### src/rtl/pc_fetch_sequencer_if.sv
// Handshake bundle between the PC fetch sequencer and its hazard/branch and I-cache neighbours.
// The master side is the sequencer itself; the slave side is the surrounding pipeline.
interface pc_fetch_sequencer_if #(
  parameter int XLEN  = 32,
  parameter int CNT_W = 16
);
  logic             stall_i;
  logic             icache_ready_i;
  logic             redirect_valid_i;
  logic [XLEN-1:0]  redirect_tgt_i;
  logic             trap_valid_i;
  logic [XLEN-1:0]  pc_o;
  logic [XLEN-1:0]  pc_plus_inc_o;
  logic             fetch_req_o;
  logic             fetch_valid_o;
  logic             misalign_o;
  logic [CNT_W-1:0] stall_cnt_o;

  modport master (
    input  stall_i, icache_ready_i, redirect_valid_i, redirect_tgt_i, trap_valid_i,
    output pc_o, pc_plus_inc_o, fetch_req_o, fetch_valid_o, misalign_o, stall_cnt_o
  );

  modport slave (
    output stall_i, icache_ready_i, redirect_valid_i, redirect_tgt_i, trap_valid_i,
    input  pc_o, pc_plus_inc_o, fetch_req_o, fetch_valid_o, misalign_o, stall_cnt_o
  );
endinterface

### src/rtl/pc_fetch_sequencer.sv
// Registered program-counter sequencer: holds on stall/miss, applies redirects and traps,
// queues a redirect or trap that arrives mid-miss, and counts non-advancing fetch cycles.
module pc_fetch_sequencer #(
  parameter int              XLEN         = 32,
  parameter int              INC          = 4,
  parameter logic [XLEN-1:0] RESET_VECTOR = 32'h0000_0000,
  parameter logic [XLEN-1:0] TRAP_VECTOR  = 32'h0000_0100,
  parameter int              CNT_W        = 16
) (
  input  logic                 clk,
  input  logic                 rst_n,
  pc_fetch_sequencer_if.master bus
);

  localparam int ALIGN_W = $clog2(INC);

  localparam logic [0:0] S_RUN  = 1'b0;
  localparam logic [0:0] S_MISS = 1'b1;

  logic [0:0]       state_q, state_d;
  logic             req_en_q;
  logic [XLEN-1:0]  pc_q, pc_d;
  logic             pend_vld_q, pend_vld_d;
  logic             pend_trap_q, pend_trap_d;
  logic [XLEN-1:0]  pend_tgt_q, pend_tgt_d;
  logic             misalign_q;
  logic [CNT_W-1:0] stall_cnt_q;

  logic [XLEN-1:0]  pc_inc;
  logic [XLEN-1:0]  redir_aligned;
  logic             redir_low_set;
  logic             fetch_valid;
  logic             applied;
  logic             redir_used;

  assign pc_inc        = pc_q + XLEN'(INC);
  assign redir_aligned = {bus.redirect_tgt_i[XLEN-1:ALIGN_W], {ALIGN_W{1'b0}}};
  assign redir_low_set = |bus.redirect_tgt_i[ALIGN_W-1:0];

  always_comb begin
    // NOTE: every always_comb output gets a default first so no path leaves it unassigned (no latch).
    state_d     = state_q;
    pc_d        = pc_q;
    pend_vld_d  = pend_vld_q;
    pend_trap_d = pend_trap_q;
    pend_tgt_d  = pend_tgt_q;
    fetch_valid = 1'b0;
    applied     = 1'b0;
    redir_used  = 1'b0;

    if (req_en_q) begin
      case (state_q)
        S_RUN: begin
          if (bus.trap_valid_i) begin
            pc_d    = TRAP_VECTOR;
            applied = 1'b1;
          end else if (bus.redirect_valid_i) begin
            pc_d       = redir_aligned;
            applied    = 1'b1;
            redir_used = 1'b1;
          end else if (bus.icache_ready_i && !bus.stall_i) begin
            pc_d        = pc_inc;
            fetch_valid = 1'b1;
          end else if (!bus.icache_ready_i) begin
            state_d = S_MISS;
          end
        end

        S_MISS: begin
          if (bus.icache_ready_i) begin
            // Miss completes: a same-cycle event beats anything queued earlier.
            state_d     = S_RUN;
            pend_vld_d  = 1'b0;
            pend_trap_d = 1'b0;
            if (bus.trap_valid_i) begin
              pc_d    = TRAP_VECTOR;
              applied = 1'b1;
            end else if (bus.redirect_valid_i) begin
              pc_d       = redir_aligned;
              applied    = 1'b1;
              redir_used = 1'b1;
            end else if (pend_vld_q) begin
              pc_d    = pend_tgt_q;
              applied = 1'b1;
            end else if (!bus.stall_i) begin
              pc_d        = pc_inc;
              fetch_valid = 1'b1;
            end
          end else if (bus.trap_valid_i) begin
            pend_vld_d  = 1'b1;
            pend_trap_d = 1'b1;
            pend_tgt_d  = TRAP_VECTOR;
          end else if (bus.redirect_valid_i && !pend_trap_q) begin
            pend_vld_d = 1'b1;
            pend_tgt_d = redir_aligned;
            redir_used = 1'b1;
          end
        end

        default: state_d = S_RUN;
      endcase
    end
  end

  always_ff @(posedge clk or negedge rst_n) begin
    if (!rst_n) begin
      state_q     <= S_RUN;
      req_en_q    <= 1'b0;
      pc_q        <= RESET_VECTOR;
      pend_vld_q  <= 1'b0;
      pend_trap_q <= 1'b0;
      pend_tgt_q  <= '0;
      misalign_q  <= 1'b0;
      stall_cnt_q <= '0;
    end else begin
      // NOTE: sequential state uses non-blocking assignments so all registers update from pre-edge values.
      req_en_q    <= 1'b1;
      state_q     <= state_d;
      pc_q        <= pc_d;
      pend_vld_q  <= pend_vld_d;
      pend_trap_q <= pend_trap_d;
      pend_tgt_q  <= pend_tgt_d;
      misalign_q  <= redir_used && redir_low_set;
      if (req_en_q && !fetch_valid && !applied && !(&stall_cnt_q))
        stall_cnt_q <= stall_cnt_q + 1'b1;
    end
  end

  assign bus.pc_o          = pc_q;
  assign bus.pc_plus_inc_o = pc_inc;
  assign bus.fetch_req_o   = req_en_q;
  assign bus.fetch_valid_o = fetch_valid;
  assign bus.misalign_o    = misalign_q;
  assign bus.stall_cnt_o   = stall_cnt_q;

endmodule
### src/flat_wrapper.sv
// flat-port wrapper written by rule: the top's interface ports become plain ports
module pc_fetch_sequencer_flat 
#(
  parameter int              XLEN         = 32,
  parameter int              INC          = 4,
  parameter logic [XLEN-1:0] RESET_VECTOR = 32'h0000_0000,
  parameter logic [XLEN-1:0] TRAP_VECTOR  = 32'h0000_0100,
  parameter int              CNT_W        = 16
)
  (clk, rst_n, bus_stall_i, bus_icache_ready_i, bus_redirect_valid_i, bus_redirect_tgt_i, bus_trap_valid_i, bus_pc_o, bus_pc_plus_inc_o, bus_fetch_req_o, bus_fetch_valid_o, bus_misalign_o, bus_stall_cnt_o);
  pc_fetch_sequencer_if #(.XLEN(XLEN), .CNT_W(CNT_W)) bus_i ();
  input  logic clk;
  input  logic rst_n;
  input wire logic [$bits(bus_i.stall_i)-1:0] bus_stall_i;
  input wire logic [$bits(bus_i.icache_ready_i)-1:0] bus_icache_ready_i;
  input wire logic [$bits(bus_i.redirect_valid_i)-1:0] bus_redirect_valid_i;
  input wire logic [$bits(bus_i.redirect_tgt_i)-1:0] bus_redirect_tgt_i;
  input wire logic [$bits(bus_i.trap_valid_i)-1:0] bus_trap_valid_i;
  output wire logic [$bits(bus_i.pc_o)-1:0] bus_pc_o;
  output wire logic [$bits(bus_i.pc_plus_inc_o)-1:0] bus_pc_plus_inc_o;
  output wire logic [$bits(bus_i.fetch_req_o)-1:0] bus_fetch_req_o;
  output wire logic [$bits(bus_i.fetch_valid_o)-1:0] bus_fetch_valid_o;
  output wire logic [$bits(bus_i.misalign_o)-1:0] bus_misalign_o;
  output wire logic [$bits(bus_i.stall_cnt_o)-1:0] bus_stall_cnt_o;
  assign bus_i.stall_i = bus_stall_i;
  assign bus_i.icache_ready_i = bus_icache_ready_i;
  assign bus_i.redirect_valid_i = bus_redirect_valid_i;
  assign bus_i.redirect_tgt_i = bus_redirect_tgt_i;
  assign bus_i.trap_valid_i = bus_trap_valid_i;
  assign bus_pc_o = bus_i.pc_o;
  assign bus_pc_plus_inc_o = bus_i.pc_plus_inc_o;
  assign bus_fetch_req_o = bus_i.fetch_req_o;
  assign bus_fetch_valid_o = bus_i.fetch_valid_o;
  assign bus_misalign_o = bus_i.misalign_o;
  assign bus_stall_cnt_o = bus_i.stall_cnt_o;
  pc_fetch_sequencer #(.XLEN(XLEN), .INC(INC), .RESET_VECTOR(RESET_VECTOR), .TRAP_VECTOR(TRAP_VECTOR), .CNT_W(CNT_W)) u_core (.clk(clk), .rst_n(rst_n), .bus(bus_i));
endmodule
### config.mk
export PLATFORM = ihp-sg13g2
export DESIGN_NAME = pc_fetch_sequencer_flat
export DESIGN_NICKNAME = d
export VERILOG_FILES = /design/src/rtl/pc_fetch_sequencer_if.sv /design/src/rtl/pc_fetch_sequencer.sv /design/src/flat_wrapper.sv
export SDC_FILE = /design/constraint.sdc
export NUM_CORES = 1
export LEC_CHECK = 0
export ABC_AREA = 1
export BUFFER_PORTS_ARGS = -buffer_cell sg13g2_buf_4
export CORE_MARGIN = 24
export CORE_UTILIZATION = 32
export CTS_CLUSTER_SIZE = 7
export DETAILED_ROUTE_END_ITERATION = 7
export PLACE_DENSITY_LB_ADDON = 0.2
export SYNTH_ARGS = -nofsm -noshare
export SYNTH_HDL_FRONTEND = slang
export SYNTH_SLANG_ARGS = --single-unit
### constraint.sdc
create_clock -name clk -period 2.5 [get_ports clk]
set_clock_uncertainty 0.05 [all_clocks]
set_input_delay 0.5 -clock clk [delete_from_list [all_inputs] [get_ports clk]]
set_output_delay 0.5 -clock clk [all_outputs]
set_load 0.01 [all_outputs]
Word level (Yosys, flattened, before mapping)
Cells that the tools add are included. Widths: inputs -> output; s select.

Bits of input ports: 38. Word-level logic and storage cells: 80. Register bits: 85. Output and inout bits: 83.

Reductions and logical operators: 20. Equal/unequal tests: 3. Muxes and demuxes: 45. Bitwise operators: 2. $add $sub $neg: 2.

Operators by type and width (number): $mux 32 (10); $pmux 32 s2 (1); $add 32x3->32 const B (1); $mux 1 (30); $add 16x1->16 const B (1); $reduce_and 16->1 (1); $pmux 1 s2 (4); $reduce_and 4->1 (2); $logic_and 1x1->1 (6); $reduce_and 3->1 (2); $logic_not 1->1 (5); $ne 5x5->1 const B (1); $ne 4x3->1 const B (1); $reduce_bool 2->1 (2); $reduce_bool 3->1 (1); $ne 2x2->1 const B (1); $not 1->1 (2); $reduce_or 2->1 (1).

Depth between registers and ports, before layout
Word-level depth: 11. Depth in mapped cells: 17.

Worst setup path before layout
No wires, ideal clock.

Path kind: register to output. From: register u_core.pc_q[2], in the netlist u_core.bus.pc_o[2]. To: output bus_pc_plus_inc_o[29]. Buffers on the path: 0. Cell stages (with the launch flop): 11. Path slack: 135 ps. Data arrival time: 1815 ps. Cell sequence: dfrbpq_1 -> nand2_2 -> nor3_2 -> nand4_1 -> nor3_2 -> nand4_1 -> nor3_2 -> nand4_1 -> nor3_2 -> nand3_1 -> nand2_1.

Word-level cells in the longest chain between the ends: 1.

RTL lines: start, declared (line pc_fetch_sequencer.sv:22) `logic [XLEN-1:0] pc_q, pc_d;`; start signal, assigned (line pc_fetch_sequencer.sv:119) `pc_q <= pc_d;`; $add 32x3->32 (line pc_fetch_sequencer.sv:36) `assign pc_inc = pc_q + XLEN'(INC);`; end, declared (line flat_wrapper.sv:20) `output wire logic [$bits(bus_i.pc_plus_inc_o)-1:0] bus_pc_plus_inc_o;`.

No other way between the ends.

Worst setup path in the final report
From: register u_core.pc_q[5], in the netlist u_core.bus.pc_o[5]. To: output bus_pc_plus_inc_o[28].

The elaborated chain is that of the path after synthesis.

==> flow_metrics.py <==
metrics = {
    "global_routing": {
        "grt_start_max_net_pins": 17,
        "grt_pass1_wl_mm": 30.5,
        "grt_pass1_vias": 4464,
        "antenna_found_initial": 0,
        "track_usage_pct": 6.42,
        "overflow": 0,
    },
    "setup_path": {
        "end_kind": "output port",
        "worstPathCellList": "inv_2, nor3_2, nand4_1, buf_2, nor3_2, nand4_1, nor3_2, nand4_1, buf_2, nor3_2, buf_2, xor2_1, buf_4",
        "timing.critical_path.mode_cell": "nor3_2",
        "ff2ff_path_depth": 16,
        "startpoint": "u_core.bus.pc_o[5]",
        "worstSetupEndpoint": "bus_pc_plus_inc_o[28]",
        "cp.required_ns": 1.95,
        "cp_max_fo": 3,
        "worst_setup_path_start_kind": "flip-flop",
        "cp_slowest_cell": "dfrbpq_2",
        "r2r_slack_ns": 0.34,
        "critPathMaxStageDelay_ns": 0.20,
        "worstReg2RegEnd": "u_core.bus.stall_cnt_o[1]",
        "timing.rr.start": "u_core.bus.stall_cnt_o[1]",
        "arrival_ns": 2.07,
        "critPathKind": "flip-flop to output port",
    },
    "final_layout": {
        "fin_nets": 763,
        "fill_cells": 1462,
        "drive_gt1_share_pct": 24.3,
        "seqCellArea_sq_mm": 0.00397,
        "multi_input_area_sq_mm": 0.00326,
        "syn_to_final_growth_pct": 39.4,
        "final_area_sq_mm": 0.0110,
        "antenna_cells": 0,
    },
    "synth": {
        "ys_seq_area_share_pct": 50.4,
        "netlist_area_sq_mm": 0.00787,
        "yosys_register_bits": 81,
        "synth_area_leaders": "dfrbpq_1, a21oi_1, o21ai_1, inv_1, nand3_1",
        "ys.flop_type": "dfrbpq_1",
        "syn_area_per_cell_sq_um": 14.8,
        "synth.largest_area_cell": "dfrbpq_1",
        "ys_warn_count": 1,
        "ys_types": 27,
        "syn_inst": 532,
        "yosysTopAreaCellShare_pct": 50.4,
    },
    "outcome": {
        "failed_checks": "max-fanout violations, negative setup slack",
        "status": "finished, violations left",
    },
    "pwr": {
        "power_density_mw_per_mm2": 415,
        "p_int_w": 0.00355,
        "p_comb_share_pct": 19.3,
        "p_leak_nw": 864,
        "pwr-share-seq_pct": 49.4,
        "ir_drop_uv": 5880,
        "p_switching_w": 0.00101,
        "netSwitchingFraction_pct": 22.1,
        "clkPwrFrac_pct": 31.3,
    },
    "timing": {
        "hold_violations": 0,
        "worst_pin_slew_ns": 0.482,
        "setup_viol": 8,
        "fin_crit_ns": 2.62,
        "period_share_pct": 105,
        "grt_setup_unrepaired": "true",
        "fanout_violations": 1,
        "relSlewSlack_pct": 80.8,
        "drv_slew": 0,
        "max_freq_mhz": 382,
        "layout_setup_ws_ns": -0.117,
    },
    "clocking": {
        "hold_buffers": 0,
        "htree_levels": 4,
        "cts_buffer_depth": 2,
        "clkSinkCount": 81,
        "root_buffer": "buf_8",
        "numCtsBuffers": 17,
        "cts_tree": "built",
        "clk_latency_ns": 0.30,
        "clk_pin_slew_worst_paths_ns": 0.03,
    },
    "route": {
        "drc_errors": 0,
        "routed_wl_mm": 20.0,
        "final_antenna_net_count": 0,
        "wl_per_cell_um": 27.1,
        "drt-initial-drc-count": 298,
        "num_vias": 4184,
        "drt_first_pass_iters": 4,
        "via_per_inst": 5.67,
    },
    "place": {
        "io_buffer_count": 116,
        "gp_congestion": 0.519,
        "dpl.hpwl_mm": 15.8,
        "preCtsSetupSlack_ns": -0.0353,
        "placed_cell_area_sq_mm": 0.00978,
    },
    "flow_run": {
        "cap_violations": 0,
    },
    "min_path": {
        "min_path_type": "flip-flop to flip-flop",
    },
    "floorplanning": {
        "die-area_sq_mm": 0.0420,
        "fp.dieH_um": 205,
        "ioPinCount": 121,
        "tap_cells": 0,
        "start_util_pct": 33.3,
        "core_region_area_sq_mm": 0.0237,
        "die_x_um": 205,
        "row_count": 40,
    },
}
## power groups by stage
stage	Combinational (W)	Clock, W	Sequential, W
2_1_floorplan	0.000371	0	0.00226
3_3_place_gp	0.000847	0	0.00226
3_5_place_dp	0.000860	0	0.00226
4_1_cts	0.000876	0.00146	0.00225
5_1_grt	0.000980	0.00151	0.00228
6_report	0.000881	0.00142	0.00225
## cells by family (layout without fill, tap and decap cells)
group                  after synthesis  after routing  synth area share (%)
buffers and inverters              112            315                  8.67
flip-flops                          81             81                  50.4
XOR/XNOR                            29             29                  5.35
other                                2              5                 0.184
AND/OR/NAND/NOR                    148            148                  15.9
AO/OA/AOI/OAI                      160            160                  19.5
## cell usage after synthesis (6+ instances only)
cell,count
a21o_1,6
a22oi_1,22
nand3_1,41
buf_1,32
xnor2_1,22
xor2_1,7
dfrbpq_1,81
nor2_1,38
nand2_1,40
o21ai_1,56
inv_1,78
a21oi_1,72
## registers in the layout, indices dropped and copies added (netlist names)
name / count
u_core.bus.fetch_req_o: 1
u_core.bus.misalign_o: 1
u_core.bus.pc_o: 30
u_core.bus.stall_cnt_o: 16
u_core.pend_tgt_q: 30
u_core.pend_trap_q: 1
u_core.pend_vld_q: 1
u_core.state_q: 1
## critical path: cells and delay by family (launching register included)
family | cells | cell delay (ns)
buf+inv | 5 | 0.53
flops | 1 | 0.20
xor+xnor | 1 | 0.15
simple gates | 7 | 0.89
## what timing repair did
item	in CTS	in global routing
pin swaps	8	18
resized for setup	10	23
gates cloned	0	0
setup endpoints to repair	14	16
setup buffers	10	19
## cell type report
cell class / instances / share of cell area (%)
inverters: 79 / 4.00
clock buffers: 17 / 6.83
flip-flops and latches: 81 / 36.2
tie cells: 5 / 0.331
repair buffers: 204 / 22.2
multi-input cells: 337 / 29.7
clock inverters: 15 / 0.744
## how the worst min path moves through the flow
stage                               startpoint                          to  slack, ns  cells past startpoint
floorplan                 u_core.pend_tgt_q[3]        u_core.pend_tgt_q[3]       0.22                      2
global placement          u_core.pend_tgt_q[3]        u_core.pend_tgt_q[3]       0.23                      2
detailed placement  u_core.bus.stall_cnt_o[11]  u_core.bus.stall_cnt_o[11]       0.23                      1
CTS                       u_core.pend_tgt_q[3]        u_core.pend_tgt_q[3]       0.25                      2
global route        u_core.bus.stall_cnt_o[13]  u_core.bus.stall_cnt_o[13]       0.26                      1
finish              u_core.bus.stall_cnt_o[11]  u_core.bus.stall_cnt_o[11]       0.24                      1
## metrics by stage
step	std cells	setup TNS [ns]	hold slack (ns)	power (W)	utilization (%)
after global routing	738	-2.71	0.257	0.00477	46.4
final	738	-0.571	0.240	0.00456	46.4
after floorplan	535	0	0.216	0.00263	-
after detailed placement	678	-0.0911	0.233	0.00312	41.3
after global placement	678	0	0.229	0.00311	41.3
after CTS	720	-1.47	0.245	0.00458	45.3
## cells in the final DEF, fill, tap and decap left out
cell type,instances
a21o_1,6
a21oi_1,70
a21oi_2,5
a221oi_1,1
a22oi_1,22
and2_1,2
and3_1,2
buf_1,72
buf_16,16
buf_2,13
buf_4,112
buf_8,8
dfrbpq_1,78
dfrbpq_2,3
inv_1,91
inv_2,2
inv_4,1
nand2_1,30
nand2_2,12
nand2b_1,4
nand3_1,41
nand4_1,3
nor2_1,35
nor2_2,3
nor2b_1,5
nor3_1,5
nor3_2,4
nor4_1,2
o21ai_1,56
tiehi,1
tielo,4
xnor2_1,22
xor2_1,7
## routing by layer
metal | global-route usage [%] | part of all wire [%] | wire, um | up-vias
Metal1 | - | - | - | 2228
Metal2 | 15.7 | 53 | 10600 | 1881
Metal3 | 10.5 | 45 | 9030 | 72
Metal4 | 0 | 2.1 | 415 | 3
Metal5 | 0 | 0.10 | 20 | -
No activity file was read; power rests on OpenSTA's default activity.
